Note: the PDK is modified. The flow below ran on IHP SG13G2 with a modified .lib file, in which the cells' delays, pin capacitances and power were randomly rescaled. The results are therefore not those of the original IHP SG13G2. The other PDK files (.lef, .gds, wire RC) are unchanged.

===== config.mk =====
export PLATFORM = ihp-sg13g2
export DESIGN_NAME = brq_dmem_bridge
export DESIGN_NICKNAME = d
export VERILOG_FILES = /design/src/rtl/brq_dmem_bridge.sv
export SDC_FILE = /design/constraint.sdc
export NUM_CORES = 1
export LEC_CHECK = 0
export ABC_AREA = 1
export BUFFER_PORTS_ARGS = -buffer_cell sg13g2_buf_2
export CAP_MARGIN = 15
export CORE_MARGIN = 18
export CORE_UTILIZATION = 35
export CTS_BUF_LIST = sg13g2_buf_8
export DETAILED_ROUTE_END_ITERATION = 7
export LIB_FILES = /design/modified/sg13g2_stdcell_typ_1p20V_25C.lib
export PLACE_DENSITY = 0.61
export SLEW_MARGIN = 40
export SYNTH_ARGS = -nofsm -noshare
export SYNTH_HDL_FRONTEND = slang
export SYNTH_SLANG_ARGS = --single-unit

===== constraint.sdc =====
create_clock -name brq_clk -period 2.37 [get_ports brq_clk]
set_clock_uncertainty 0.15 [all_clocks]
set_input_delay 0.237 -clock brq_clk [delete_from_list [all_inputs] [get_ports brq_clk]]
set_output_delay 0.237 -clock brq_clk [all_outputs]
set_load 0.05 [all_outputs]

===== src/rtl/brq_dmem_bridge.sv =====
// Core LDST to single-outstanding word bus bridge: byte-lane steering, load extension, WAIT timeout.
// Optional BRQ_DMEM_MISALIGN_EN: misaligned H/W accesses raise dmem_err instead of being aligned down.
module brq_dmem_bridge #(
    parameter int DataWidth     = 32,
    parameter int AddrWidth     = 15,
    parameter int TimeoutCycles = 255
) (
    input  logic                 brq_clk,
    input  logic                 brq_rst,
    input  logic [AddrWidth-1:0] core_addr,
    input  logic [DataWidth-1:0] core_wdata,
    input  logic                 core_ren,
    input  logic                 core_wen,
    input  logic [2:0]           core_size,
    output logic [DataWidth-1:0] core_rdata,
    output logic                 core_stall,
    output logic                 dmem_err,
    output logic                 bus_req_valid,
    input  logic                 bus_req_ready,
    output logic                 bus_we,
    output logic [AddrWidth-3:0] bus_addr,
    output logic [3:0]           bus_be,
    output logic [DataWidth-1:0] bus_wdata,
    input  logic                 bus_rsp_valid,
    input  logic [DataWidth-1:0] bus_rdata
);

    typedef enum logic [1:0] {
        S_IDLE = 2'd0,
        S_REQ  = 2'd1,
        S_WAIT = 2'd2
    } state_t;

    localparam logic [1:0] CLS_B = 2'd0;
    localparam logic [1:0] CLS_H = 2'd1;
    localparam logic [1:0] CLS_W = 2'd2;

    // Last WAIT cycle index; the abort happens on this cycle if no response arrives.
    localparam logic [7:0] TimeoutLast = 8'(TimeoutCycles - 1);

    // Access class from func3: undefined encodings (011, 11x) fall into W.
    function automatic logic [1:0] size_class(input logic [2:0] size);
        logic [1:0] cls;
        case (size[1:0])
            2'b00:   cls = CLS_B;
            2'b01:   cls = CLS_H;
            default: cls = CLS_W;
        endcase
        return cls;
    endfunction

    // H uses only addr[1] and W ignores the offset, which aligns misaligned accesses down.
    function automatic logic [3:0] byte_enable(input logic [1:0] cls, input logic [1:0] off);
        logic [3:0] be;
        case (cls)
            CLS_B:   be = 4'b0001 << off;
            CLS_H:   be = off[1] ? 4'b1100 : 4'b0011;
            default: be = 4'b1111;
        endcase
        return be;
    endfunction

    function automatic logic [31:0] lane_replicate(input logic [1:0] cls, input logic [31:0] data);
        logic [31:0] rep;
        case (cls)
            CLS_B:   rep = {4{data[7:0]}};
            CLS_H:   rep = {2{data[15:0]}};
            default: rep = data;
        endcase
        return rep;
    endfunction

    function automatic logic [31:0] load_extract(input logic [1:0] cls, input logic uns,
                                                 input logic [1:0] off, input logic [31:0] data);
        logic [7:0]  b;
        logic [15:0] h;
        logic [31:0] res;
        b = data[{off, 3'b000} +: 8];
        h = off[1] ? data[31:16] : data[15:0];
        case (cls)
            CLS_B:   res = {{24{b[7] & ~uns}}, b};
            CLS_H:   res = {{16{h[15] & ~uns}}, h};
            default: res = data;
        endcase
        return res;
    endfunction

`ifdef BRQ_DMEM_MISALIGN_EN
    function automatic logic misaligned(input logic [1:0] cls, input logic [1:0] off);
        return ((cls == CLS_H) && off[0]) || ((cls == CLS_W) && (off != 2'b00));
    endfunction
`endif

    state_t      state;
    state_t      state_nxt;
    logic        start;
    logic        mis;
    logic        timeout;
    logic [7:0]  wait_cnt;
    logic [1:0]  off_q;
    logic [1:0]  cls_q;
    logic        uns_q;
    logic [1:0]  cls_in;

    assign start   = core_ren | core_wen;
    assign cls_in  = size_class(core_size);
    assign timeout = (wait_cnt == TimeoutLast);

`ifdef BRQ_DMEM_MISALIGN_EN
    assign mis = misaligned(cls_in, core_addr[1:0]);
`else
    assign mis = 1'b0;
`endif

    // State register
    always_ff @(posedge brq_clk or negedge brq_rst) begin
        if (!brq_rst) begin
            state <= S_IDLE;
        end else begin
            state <= state_nxt;
        end
    end

    // Next-state logic
    always_comb begin
        state_nxt = state;
        case (state)
            S_IDLE: begin
                if (start && !mis) begin
                    state_nxt = S_REQ;
                end
            end
            S_REQ: begin
                if (bus_req_ready) begin
                    state_nxt = bus_we ? S_IDLE : S_WAIT;
                end
            end
            S_WAIT: begin
                if (bus_rsp_valid || timeout) begin
                    state_nxt = S_IDLE;
                end
            end
            default: state_nxt = S_IDLE;
        endcase
    end

    // Outputs decoded from state; stall in IDLE follows the strobe so the core holds this cycle.
    always_comb begin
        core_stall    = 1'b1;
        bus_req_valid = 1'b0;
        case (state)
            S_IDLE:  core_stall = start;
            S_REQ:   bus_req_valid = 1'b1;
            default: core_stall = 1'b1;
        endcase
    end

    // Request capture, response extraction and WAIT timeout
    always_ff @(posedge brq_clk or negedge brq_rst) begin
        if (!brq_rst) begin
            core_rdata <= '0;
            dmem_err   <= 1'b0;
            bus_we     <= 1'b0;
            bus_addr   <= '0;
            bus_be     <= '0;
            bus_wdata  <= '0;
            wait_cnt   <= '0;
            off_q      <= '0;
            cls_q      <= CLS_B;
            uns_q      <= 1'b0;
        end else begin
            dmem_err <= 1'b0;
            case (state)
                S_IDLE: begin
                    if (start && mis) begin
                        dmem_err   <= 1'b1;
                        core_rdata <= '0;
                    end else if (start) begin
                        bus_we    <= core_wen;
                        bus_addr  <= core_addr[AddrWidth-1:2];
                        bus_be    <= byte_enable(cls_in, core_addr[1:0]);
                        bus_wdata <= lane_replicate(cls_in, core_wdata);
                        off_q     <= core_addr[1:0];
                        cls_q     <= cls_in;
                        uns_q     <= core_size[2];
                    end
                end
                S_REQ: begin
                    if (bus_req_ready && !bus_we) begin
                        wait_cnt <= '0;
                    end
                end
                S_WAIT: begin
                    if (bus_rsp_valid) begin
                        core_rdata <= load_extract(cls_q, uns_q, off_q, bus_rdata);
                    end else if (timeout) begin
                        core_rdata <= '0;
                        dmem_err   <= 1'b1;
                    end else begin
                        wait_cnt <= wait_cnt + 8'd1;
                    end
                end
                default: ;
            endcase
        end
    end

endmodule


===== ihp-sg13g2_excerpts/config.mk =====
# Excerpt of ihp-sg13g2/config.mk
# A value set with ?= is a default, which the design's own settings replace.
export DONT_USE_CELLS += \
sg13g2_lgcp_1 \
sg13g2_sighold \
sg13g2_slgcp_1 \
sg13g2_dfrbp_2
export CORE_MARGIN ?= 17.5
export PLACE_DENSITY ?= 0.65
export MIN_ROUTING_LAYER    ?= Metal2
export MAX_ROUTING_LAYER    ?= Metal5

===== ihp-sg13g2_excerpts/tech.lef =====
# Excerpt of ihp-sg13g2/lef/sg13g2_tech.lef
LAYER Metal2
  TYPE ROUTING ;
  DIRECTION VERTICAL ;
  PITCH 0.48 ;
  WIDTH 0.20 ;
END Metal2
LAYER Metal3
  TYPE ROUTING ;
  DIRECTION HORIZONTAL ;
  PITCH 0.42 ;
  WIDTH 0.20 ;
END Metal3
LAYER Metal4
  TYPE ROUTING ;
  DIRECTION VERTICAL ;
  PITCH 0.48 ;
  WIDTH 0.20 ;
END Metal4
LAYER Metal5
  TYPE ROUTING ;
  DIRECTION HORIZONTAL ;
  PITCH 0.42 ;
  WIDTH 0.20 ;
END Metal5
# Excerpt of ihp-sg13g2/lef/sg13g2_stdcell.lef
SITE CoreSite
  CLASS CORE ;
  SIZE 0.48 BY 3.78 ;
END CoreSite

===== ihp-sg13g2_excerpts/setRC.tcl =====
# Excerpt of ihp-sg13g2/setRC.tcl
# Resistance in kohm and capacitance in pF, per um of wire. Final timing uses extracted values instead.
set_layer_rc -layer Metal2 -resistance 2.53519E-03 -capacitance 1.69121E-04
set_layer_rc -layer Metal3 -resistance 1.54329E-03 -capacitance 1.82832E-04
set_layer_rc -layer Metal4 -resistance 6.31424E-04 -capacitance 1.66454E-04
set_layer_rc -layer Metal5 -resistance 6.84051E-04 -capacitance 8.57431E-05
set_wire_rc -signal -resistance 2.07259E-03 -capacitance 1.73072E-04
set_wire_rc -clock -resistance 2.48603E-03 -capacitance 1.44812E-04

===== ihp-sg13g2_excerpts/modified/cells.lib =====
/* modified .lib: these are not the original PDK's values */
/* An excerpt, not the whole library; the values are the modified ones that the flow read. It holds,
   for a selection of cell families, the type with the most instances after synthesis. Some cells of
   the worst setup path after layout are included. Delay tables are given for some arcs of that
   path, cut to the rows and columns near its slews and loads. Where several tables fit an arc's
   edges, the slowest sets its delay; tables that set no delay on this path are left out. The other
   tables are samples, cut to their first index points. Other cells, attributes and tables are
   omitted. */
/* /design/modified/sg13g2_stdcell_typ_1p20V_25C.lib (modified) */
library (sg13g2_stdcell_typ_1p20V_25C) {
  delay_model : table_lookup;
  capacitive_load_unit (1,pf);
  leakage_power_unit : "1pW";
  time_unit : "1ns";
  voltage_unit : "1V";
  nom_voltage : 1.2;
  power_lut_template (POWER_7x7ds1) {
    variable_1 : input_transition_time;
    variable_2 : total_output_net_capacitance;
  }
  lu_table_template (TIMING_DELAY_7x7ds1) {
    variable_1 : input_net_transition;
    variable_2 : total_output_net_capacitance;
  }
  power_lut_template (passive_POWER_7x1ds1) {
    variable_1 : input_transition_time;
  }
  cell (sg13g2_a22oi_1) {
    area : 10.8486;
    cell_leakage_power : 169.415;
    pin (Y) {
      direction : "output";
      function : "!((A1*A2)+(B1*B2))";
      max_capacitance : 0.3;
      timing () {
        related_pin : "A2";
        timing_sense : negative_unate;
        timing_type : combinational;
        when : "(A1 * B1)";
        cell_fall (TIMING_DELAY_7x7ds1) {
          index_1 ("0.174, 0.3294");
          index_2 ("0.001, 0.0234");
          values ( \
            "0.143708, 0.309349", \
            "0.186263, 0.387663" \
          );
        }
      }
    }
    pin (A1) {
      direction : "input";
      capacitance : 0.00415884;
    }
    pin (A2) {
      direction : "input";
      capacitance : 0.00414822;
    }
    pin (B1) {
      direction : "input";
      capacitance : 0.00407075;
    }
    pin (B2) {
      direction : "input";
      capacitance : 0.00404062;
    }
  }
  cell (sg13g2_and2_1) {
    area : 9.072;
    cell_leakage_power : 264.211;
    pin (X) {
      direction : "output";
      function : "(A*B)";
      max_capacitance : 0.3;
      timing () {
        related_pin : "A";
        timing_sense : positive_unate;
        timing_type : combinational;
        cell_rise (TIMING_DELAY_7x7ds1) {
          index_1 ("0.0186, 0.0966, 0.174");
          index_2 ("0.001, 0.0234");
          values ( \
            "0.052375, 0.106715", \
            "0.0778049, 0.132914", \
            "0.0944927, 0.150254" \
          );
        }
      }
    }
    pin (A) {
      direction : "input";
      capacitance : 0.00282224;
    }
    pin (B) {
      direction : "input";
      capacitance : 0.00281509;
    }
  }
  cell (sg13g2_buf_4) {
    area : 14.5152;
    cell_leakage_power : 489.163;
    pin (X) {
      direction : "output";
      function : "A";
      max_capacitance : 1.2;
    }
    pin (A) {
      direction : "input";
      capacitance : 0.00418343;
    }
  }
  cell (sg13g2_dfrbpq_1) {
    area : 48.9888;
    cell_leakage_power : 668.776;
    pin (Q) {
      direction : "output";
      function : "IQ";
      max_capacitance : 0.3;
      timing () {
        related_pin : "CLK";
        timing_sense : non_unate;
        timing_type : rising_edge;
        cell_rise (TIMING_DELAY_7x7ds1) {
          index_1 ("0.0186, 0.0966, 0.174");
          index_2 ("0.001, 0.0234");
          values ( \
            "0.132865, 0.188323", \
            "0.164801, 0.220747", \
            "0.186619, 0.242462" \
          );
        }
      }
    }
    pin (CLK) {
      direction : "input";
      capacitance : 0.00285277;
      internal_power () {
        rise_power (passive_POWER_7x1ds1) {
          index_1 ("0.0186, 0.0966, 0.174");
          values ( \
            "0.0140294, 0.0135388, 0.0135724" \
          );
        }
      }
    }
    pin (D) {
      direction : "input";
      capacitance : 0.00146221;
    }
    pin (RESET_B) {
      direction : "input";
      capacitance : 0.00523926;
    }
    ff (IQ,IQN) {
      clear : "RESET_B'";
      clocked_on : "CLK";
      next_state : "D";
    }
  }
  cell (sg13g2_dlygate4sd3_1) {
    area : 16.3296;
    pin (X) {
      direction : "output";
      function : "A";
      max_capacitance : 0.3;
      timing () {
        related_pin : "A";
        timing_sense : positive_unate;
        timing_type : combinational;
        cell_fall (TIMING_DELAY_7x7ds1) {
          index_1 ("0.0186, 0.0966");
          index_2 ("0.001, 0.0234");
          values ( \
            "0.416359, 0.50698", \
            "0.466407, 0.557001" \
          );
        }
      }
    }
    pin (A) {
      direction : "input";
      capacitance : 0.00169698;
    }
  }
  cell (sg13g2_inv_1) {
    area : 5.4432;
    cell_leakage_power : 141.127;
    pin (Y) {
      direction : "output";
      function : "!(A)";
      max_capacitance : 0.3;
      timing () {
        related_pin : "A";
        timing_sense : negative_unate;
        timing_type : combinational;
        cell_rise (TIMING_DELAY_7x7ds1) {
          index_1 ("0.0186, 0.0966, 0.174");
          index_2 ("0.001, 0.0234");
          values ( \
            "0.0180969, 0.0747093", \
            "0.0350534, 0.112094", \
            "0.0435242, 0.141706" \
          );
        }
      }
    }
    pin (A) {
      direction : "input";
      capacitance : 0.00352696;
    }
  }
  cell (sg13g2_mux2_1) {
    area : 18.144;
    cell_leakage_power : 573.97;
    pin (X) {
      direction : "output";
      function : "(!S*A0)+(S*A1)";
      max_capacitance : 0.3;
      timing () {
        related_pin : "A0";
        timing_sense : positive_unate;
        timing_type : combinational;
        cell_rise (TIMING_DELAY_7x7ds1) {
          index_1 ("0.0186, 0.0966, 0.174");
          index_2 ("0.001, 0.0234");
          values ( \
            "0.0948702, 0.179673", \
            "0.137516, 0.222718", \
            "0.166536, 0.252811" \
          );
        }
      }
    }
    pin (A0) {
      direction : "input";
      capacitance : 0.00336447;
    }
    pin (A1) {
      direction : "input";
      capacitance : 0.00349038;
    }
    pin (S) {
      direction : "input";
      capacitance : 0.00611088;
    }
  }
  cell (sg13g2_nand2_1) {
    area : 7.2576;
    cell_leakage_power : 172.241;
    pin (Y) {
      direction : "output";
      function : "!(A*B)";
      max_capacitance : 0.3;
      internal_power () {
        related_pin : "B";
        rise_power (POWER_7x7ds1) {
          index_1 ("0.0186, 0.0966");
          index_2 ("0.001, 0.0234");
          values ( \
            "0.00239769, 0.00257904", \
            "0.00221017, 0.00241171" \
          );
        }
      }
    }
    pin (A) {
      direction : "input";
      capacitance : 0.00372285;
    }
    pin (B) {
      direction : "input";
      capacitance : 0.00384177;
    }
  }
  cell (sg13g2_nand2_2) {
    area : 10.8864;
    pin (Y) {
      direction : "output";
      function : "!(A*B)";
      max_capacitance : 0.6;
      timing () {
        related_pin : "A";
        timing_sense : negative_unate;
        timing_type : combinational;
        cell_rise (TIMING_DELAY_7x7ds1) {
          index_1 ("0.0186, 0.0966, 0.174");
          index_2 ("0.001, 0.0468");
          values ( \
            "0.0218759, 0.0927616", \
            "0.0416999, 0.138407", \
            "0.0512785, 0.17437" \
          );
        }
      }
    }
    pin (A) {
      direction : "input";
      capacitance : 0.00721319;
    }
    pin (B) {
      direction : "input";
      capacitance : 0.00736994;
    }
  }
  cell (sg13g2_nor2_1) {
    area : 7.2576;
    cell_leakage_power : 109.459;
    pin (Y) {
      direction : "output";
      function : "!(A+B)";
      max_capacitance : 0.3;
      timing () {
        related_pin : "A";
        timing_sense : negative_unate;
        timing_type : combinational;
        cell_rise (TIMING_DELAY_7x7ds1) {
          index_1 ("0.0186, 0.0966");
          index_2 ("0.001, 0.0234, 0.039");
          values ( \
            "0.0419479, 0.172917, 0.262696", \
            "0.0656106, 0.20404, 0.294121" \
          );
        }
      }
    }
    pin (A) {
      direction : "input";
      capacitance : 0.00380085;
    }
    pin (B) {
      direction : "input";
      capacitance : 0.00364882;
    }
  }
  cell (sg13g2_o21ai_1) {
    area : 9.072;
    cell_leakage_power : 248.214;
    pin (Y) {
      direction : "output";
      function : "!((A1+A2)*B1)";
      max_capacitance : 0.3;
      timing () {
        related_pin : "A1";
        timing_sense : negative_unate;
        timing_type : combinational;
        cell_rise (TIMING_DELAY_7x7ds1) {
          index_1 ("0.0186, 0.0966, 0.174");
          index_2 ("0.001, 0.0234, 0.039");
          values ( \
            "0.0601573, 0.201264, 0.297886", \
            "0.0858135, 0.230429, 0.327305", \
            "0.102496, 0.255389, 0.352619" \
          );
        }
      }
      internal_power () {
        related_pin : "B1";
        rise_power (POWER_7x7ds1) {
          index_1 ("0.0186, 0.0966, 0.174");
          index_2 ("0.001, 0.0234, 0.039");
          values ( \
            "0.00167436, 0.0021821, 0.00217457", \
            "0.00152273, 0.00194875, 0.00198728", \
            "0.00166932, 0.00180573, 0.00194054" \
          );
        }
      }
    }
    pin (A1) {
      direction : "input";
      capacitance : 0.00421444;
    }
    pin (A2) {
      direction : "input";
      capacitance : 0.00417575;
    }
    pin (B1) {
      direction : "input";
      capacitance : 0.00401204;
    }
  }
  cell (sg13g2_or2_1) {
    area : 9.072;
    cell_leakage_power : 135.576;
    pin (X) {
      direction : "output";
      function : "(A+B)";
      max_capacitance : 0.3;
      timing () {
        related_pin : "B";
        timing_sense : positive_unate;
        timing_type : combinational;
        cell_fall (TIMING_DELAY_7x7ds1) {
          index_1 ("0.0186, 0.0966");
          index_2 ("0.001, 0.0234");
          values ( \
            "0.0705334, 0.123652", \
            "0.0967411, 0.150569" \
          );
        }
      }
    }
    pin (A) {
      direction : "input";
      capacitance : 0.00311063;
    }
    pin (B) {
      direction : "input";
      capacitance : 0.00289437;
    }
  }
  cell (sg13g2_xor2_1) {
    area : 14.5152;
    cell_leakage_power : 206.995;
    pin (X) {
      direction : "output";
      function : "(A^B)";
      max_capacitance : 0.3;
      timing () {
        related_pin : "A";
        timing_sense : non_unate;
        timing_type : combinational;
        cell_rise (TIMING_DELAY_7x7ds1) {
          index_1 ("0.0186, 0.0966, 0.174");
          index_2 ("0.001, 0.0234, 0.039");
          values ( \
            "0.0540281, 0.175414, 0.25855", \
            "0.0803524, 0.205866, 0.289273", \
            "0.096462, 0.2315, 0.315605" \
          );
        }
      }
    }
    pin (A) {
      direction : "input";
      capacitance : 0.0063198;
    }
    pin (B) {
      direction : "input";
      capacitance : 0.00564917;
    }
  }
}

# results with the modified .lib
## After elaboration in Yosys (flattened, before gate mapping)

Cells that the tools add are included.

| cells by class | value |
|---|---|
| $add $sub $neg | 1 |
| multiply operators | 0 |
| div/mod/pow operators | 0 |
| $lt $le $gt $ge | 0 |
| equality and inequality tests | 12 |
| shift-type cells | 2 |
| muxes and demuxes | 22 |
| bitwise gates (word level) | 4 |
| reductions and logical operators | 13 |

Operators with widths:

| kind | number |
|---|---|
| case mux 32 bit (2 select lines) | 2 |
| two-way mux 32 bit | 2 |
| variable part select 32 x 6 -> 8 bit | 1 |
| two-way mux 8 bit | 3 |
| two-way mux 16 bit | 1 |
| case mux 8 bit (2 select lines) | 1 |
| inequality test 2 bit, second input constant | 6 |
| adder 8 x 1 -> 8 bit, second input constant | 1 |
| equality test 2 x 1 -> 1 bit, second input constant | 4 |
| equality test 8 bit, second input constant | 1 |
| logical NOT 2 bit | 4 |
| two-way mux 2 bit | 4 |
| case mux 4 bit (2 select lines) | 1 |
| case mux 2 bit (3 select lines) | 1 |
| two-way mux 1 bit | 5 |
| two-way mux 4 bit | 1 |
| case mux 2 bit (2 select lines) | 1 |
| AND reduction 2 bit | 2 |
| AND reduction 4 bit | 1 |
| nonzero test 2 bit | 2 |
| << shifter 1 x 2 -> 4 bit, first input constant | 1 |
| AND reduction 3 bit | 1 |
| AND 1 bit | 2 |
| equality test 2 bit, second input constant | 1 |
| 5 further kinds | 5 |

| word-level totals | value |
|---|---|
| bits in registers | 98 |
| bits in latches | 0 |
| bits in writable memories | 0 |
| ROM bits | 0 |
| output and inout port bits | 85 |
| logic and storage cells | 65 |
| memories | 0 |

## Longest topological paths before layout

| logic depth | value |
|---|---|
| depth in word-level cells | 4 |
| mapped depth | 11 |
| gate-level depth less buffers | 9 |

## Worst setup path before layout

OpenSTA, ideal clock, no wires.

| timing | value |
|---|---|
| kind | reg2reg |
| start | reg cls_q[1] |
| end | reg core_rdata[20] |
| data arrival time | 0.964 ns |
| setup slack | 1.155 ns |
| stages on the path, launching flop included | 9 |
| clock period less this slack | 1.215 ns |
| cells stage by stage | dfrbpq_1 buf_4 nor2_2 nand3_1 buf_4 buf_4 nand3_1 nand2_1 nand2_1 |

| on the way | value |
|---|---|
| longest elaborated chain between the ends | 3 |
| elaborated cells on any way between the ends | 4 |
| classes of those cells | eq/ne (1); mux (2); reduce/logical (1) |

RTL lines:

| element | line | text |
|---|---|---|
| start: declaration | 101 | `logic [1:0] cls_q;` |
| start signal: assignment | 184 | `cls_q <= cls_in;` |
| equality test 2 x 1 -> 1 bit / logical NOT 2 bit (equally long branches) | 80 | `case (cls)` |
| case mux 32 bit (2 select lines) * | 80 |  |
| two-way mux 32 bit * | 194 | `if (bus_rsp_valid) begin` |
| end signal: assignment | 195 | `core_rdata <= load_extract(cls_q, uns_q, off_q, bus_rdata);` |
| end: declaration | 15 | `output logic [DataWidth-1:0] core_rdata,` |

Every way passes the cells marked *; elsewhere a longest branch is shown, timed or not.
A chain may end at the register's enable or synchronous reset.

## Worst setup path in the final report

| timing | value |
|---|---|
| start | in core_wen |
| end | reg bus_wdata[27] |

| on the way | value |
|---|---|
| longest elaborated chain between the ends | 2 |

RTL lines:

| element | line | text |
|---|---|---|
| start: declaration | 13 | `input logic core_wen,` |
| bitwise OR 1 bit | 105 | `assign start = core_ren \| core_wen;` |
| AND reduction 2 bit (no source line) | - |  |
| end signal: assignment | 182 | `bus_wdata <= lane_replicate(cls_in, core_wdata);` |
| end: declaration | 23 | `output logic [DataWidth-1:0] bus_wdata,` |

No other way between the ends.

## The excerpt's cells in the synthesized netlist

Cells by type:

| cell | number | area of all instances (µm²) |
|---|---|---|
| nand2_1 | 133 | 965.3 |
| dfrbpq_1 | 98 | 4800.9 |
| inv_1 | 50 | 272.2 |
| o21ai_1 | 48 | 435.5 |
| a22oi_1 | 34 | 368.9 |
| and2_1 | 23 | 208.7 |
| mux2_1 | 21 | 381.0 |
| nor2_1 | 19 | 137.9 |
| buf_4 | 8 | 116.1 |
| nand2_2 | 7 | 76.2 |
| xor2_1 | 1 | 14.5 |
| or2_1 | 1 | 9.1 |
| other types (16) | 104 | 996.1 |
| total | 547 | 8782.2 |

## Slew, load and delay along the final worst setup path

Loads are pin plus wire capacitance. Wire resistance can move a delay away from a plain table lookup.

| launch | value |
|---|---|
| kind | in2reg |
| input arrival | 0.2370 ns |

Arc by arc:

| cell | pins | transitions | input wire delay (ns) | input slew (ns) | load (pF) | arc delay (ns) |
|---|---|---|---|---|---|---|
| dlygate4sd3_1 | A->X | fall->fall | 0.0000 | 0.0000 | 0.0048 | 0.4196 |
| buf_2 | A->X | fall->fall | 0.0000 | 0.0484 | 0.0122 | 0.1044 |
| or2_1 | B->X | fall->fall | 0.0001 | 0.0367 | 0.0125 | 0.1039 |
| nand2_2 | A->Y | fall->rise | 0.0001 | 0.0448 | 0.0467 | 0.1068 |
| buf_1 | A->X | rise->rise | 0.0010 | 0.1194 | 0.0445 | 0.2483 |
| buf_1 | A->X | rise->rise | 0.0002 | 0.2162 | 0.0226 | 0.2053 |
| buf_1 | A->X | rise->rise | 0.0002 | 0.1169 | 0.0420 | 0.2397 |
| a22oi_1 | A2->Y | rise->fall | 0.0004 | 0.2043 | 0.0051 | 0.1832 |

| at the end point | value |
|---|---|
| data arrival time | 1.8505 ns |
| data required time | 2.3874 ns |
| setup slack | 0.5369 ns |

# results with the modified .lib
==> reports/results.ini <==
[timing]
tightestPinTransition_ns = 0.480
report.final.slew_viol_count = 0
layout_min_cycle_time_ns = 1.83
final-setup-viol-count = 0
tns_ns = 0
period_share = 0.773
drv_fanout = 1
grt_setup_unrepaired = no
max_freq_mhz = 546
slew-limit-headroom = 0.809
final-hold-violation-count = 0

[min_path]
min_to = bus_addr[10]
hold_path.class = in2reg
hold_depth = 2
min_from = core_addr[12]

[final_layout]
diodes = 0
fillers = 1483
area_delta_synth_final_pct = 28.6
drive_gt1_frac = 0.261
multiInputGateArea_um2 = 3380
regArea_um2 = 4800
fin_nets = 878
design_area_um2 = 11300

[route]
drt-metal2-wl_um = 10800
topRoutingLayerUsed = Metal5
drt_iter0_drc = 213
metal4_length_um = 375
routed_wl_um = 21500
route.vias.total = 4498
via_per_inst = 5.61
wire_per_inst_um = 26.8
dr_wl_metal3_um = 10300
firstDrtPassIters = 4
ant_nets = 0
drc = 0

[synthesis]
syn-num-nets = 635
yosysSeqAreaShare = 0.547
syn_area_um2 = 8780
synth_cell_types = 28
syn_area_per_cell_um2 = 16.1
syn_inst = 547
yosysWarnings = 1
synth_flop_cell = dfrbpq_1
ys_ff_latch = 98

[critical_path]
startpoint = core_wen
critPathKind = in2reg
worstPathRequired_ns = 2.39
cpPeakStageDelay_ns = 0.42
cp.arrival_ns = 1.85
worst-path-buf-inv = 5
worstPathCellList = dlygate4sd3_1 > buf_2 > or2_1 > nand2_2 > buf_1 > buf_1 > buf_1 > a22oi_1
cp-end-kind = flop
cpMostUsedCell = buf_1
critPathTopFamily = buffers and inverters
worstReg2RegEnd = bus_wdata[27]
crit_path_top_delay_cell = dlygate4sd3_1
rr_startpoint = state[0]
crit_fanout = 8
worstSetupStartpointType = input port
regToRegSetupSlack_ns = 0.67
r2r_cells = 6

[clock_tree]
cts_sinks = 98
cts.path.max_buffers = 2
clk_pin_slew_worst_paths_ns = 0.04
postCtsSetupRepairBufs = 0
cts_root_buf = buf_8
clk_latency_ns = 0.29
cts_tree = done
cts_resized = 0
cts-htree-levels = 4
numCtsBuffers = 17

[floorplan]
start_util = 0.359
die_area_um2 = 37800
die_h_um = 194
die_x_um = 194
num_io_pins = 173
core_region_area_um2 = 24500
rows = 41
nWellTaps = 0

[power_and_ir_drop]
p_leak_nw = 1010
irDropWorstVdd_mv = 10.7
cellPowerDensity_nw_per_um2 = 809
power_w = 0.00914

[global_routing]
grt_pass1_wl_um = 33000
grt_antenna_before_repair = 0
grt.overflow.total = 0
grt_max_degree = 17
grt_util_all_layers = 0.0758
first_global_vias = 4760

[place]
dp_hpwl_um = 17600
gp_congestion = 0.616
portBuffers = 172
placed_cell_area_um2 = 10500

[run]
cap_violations = 0

[status]
violations = fanout limit
status = finished, violations left

## per-stage QoR
step,hold WS [ns],util,std cells,setup WS [ns]
CTS,0.00422,0.460,800,0.586
detailed placement,0.105,0.427,749,0.684
global route,0.00395,0.462,802,0.477
floorplan,0.0992,-,547,1.16
finish,0.0183,0.462,802,0.537
global placement,0.103,0.427,749,0.763
## cell families (layout without fill, tap and decap cells)
group | count (synthesis) | in the layout | synth area share
multiplexers | 21 | 21 | 0.0434
AND/OR/NAND/NOR | 239 | 239 | 0.221
buffers and inverters | 80 | 335 | 0.0682
XOR/XNOR | 1 | 1 | 0.00165
AO/OA/AOI/OAI | 108 | 108 | 0.119
flip-flops | 98 | 98 | 0.547
## sequential cells by signal, summed over array words and instances, names as in the netlist
register / count
bus_we: 1
state: 2
bus_addr: 13
off_q: 2
bus_wdata: 32
wait_cnt: 8
core_rdata: 32
dmem_err: 1
bus_be: 4
cls_q: 2
uns_q: 1
## area by class of cell
| type | instances | share of cell area |
|---|---|---|
| Multi-Input combinational cell | 369 | 0.300 |
| Clock inverter | 14 | 0.00675 |
| Sequential cell | 98 | 0.425 |
| Inverter | 55 | 0.0276 |
| Clock buffer | 17 | 0.0355 |
| Timing Repair Buffer | 249 | 0.206 |
## timing repair
item                                    4_1_cts  5_1_grt
hold buffers                                 20        2
endpoints found under the setup margin        0        0
endpoints found under the hold margin        20        2
## routing by layer
| layer | vias up | GRT usage |
|---|---|---|
| Metal1 | 2378 | - |
| Metal2 | 2031 | 0.180 |
| Metal3 | 87 | 0.129 |
| Metal4 | 2 | 0.000116 |
| Metal5 | - | 0 |
## worst max-delay path by stage
stage	to	slack, ns	depth (start not counted)
after CTS	bus_wdata[27]	0.59	8
final	bus_wdata[27]	0.54	8
after detailed placement	bus_wdata[30]	0.68	6
after floorplan	core_rdata[20]	1.16	8
after global routing	bus_wdata[12]	0.48	8
after global placement	bus_wdata[12]	0.76	7
## Yosys cell counts (8+ instances only)
cell type | number | area (um2)
mux2_1 | 21 | 381
a21oi_1 | 25 | 227
dfrbpq_1 | 98 | 4800
buf_2 | 8 | 72.6
nand3_1 | 27 | 245
buf_4 | 8 | 116
and2_1 | 23 | 209
a22oi_1 | 34 | 369
nor2_1 | 19 | 138
inv_1 | 50 | 272
nand2_1 | 133 | 965
o21ai_1 | 48 | 435
## layout by cell type, fill, tap and decap left out, drive strengths merged, types with 7 or more instances in the layout
cell	n
inv	69
o21ai	48
nor2b	7
a22oi	34
dlygate4sd3	22
nand3	27
buf	244
nand2	140
dfrbpq	98
nor2	23
and2	23
mux2	21
nor3	7
a21oi	25
## power breakdown
group	internal [W]	switching (W)
clock network	0.000749	0.000451
registers	0.00411	0.000312
logic	0.00131	0.00221
No activity file was read; power rests on OpenSTA's default activity.
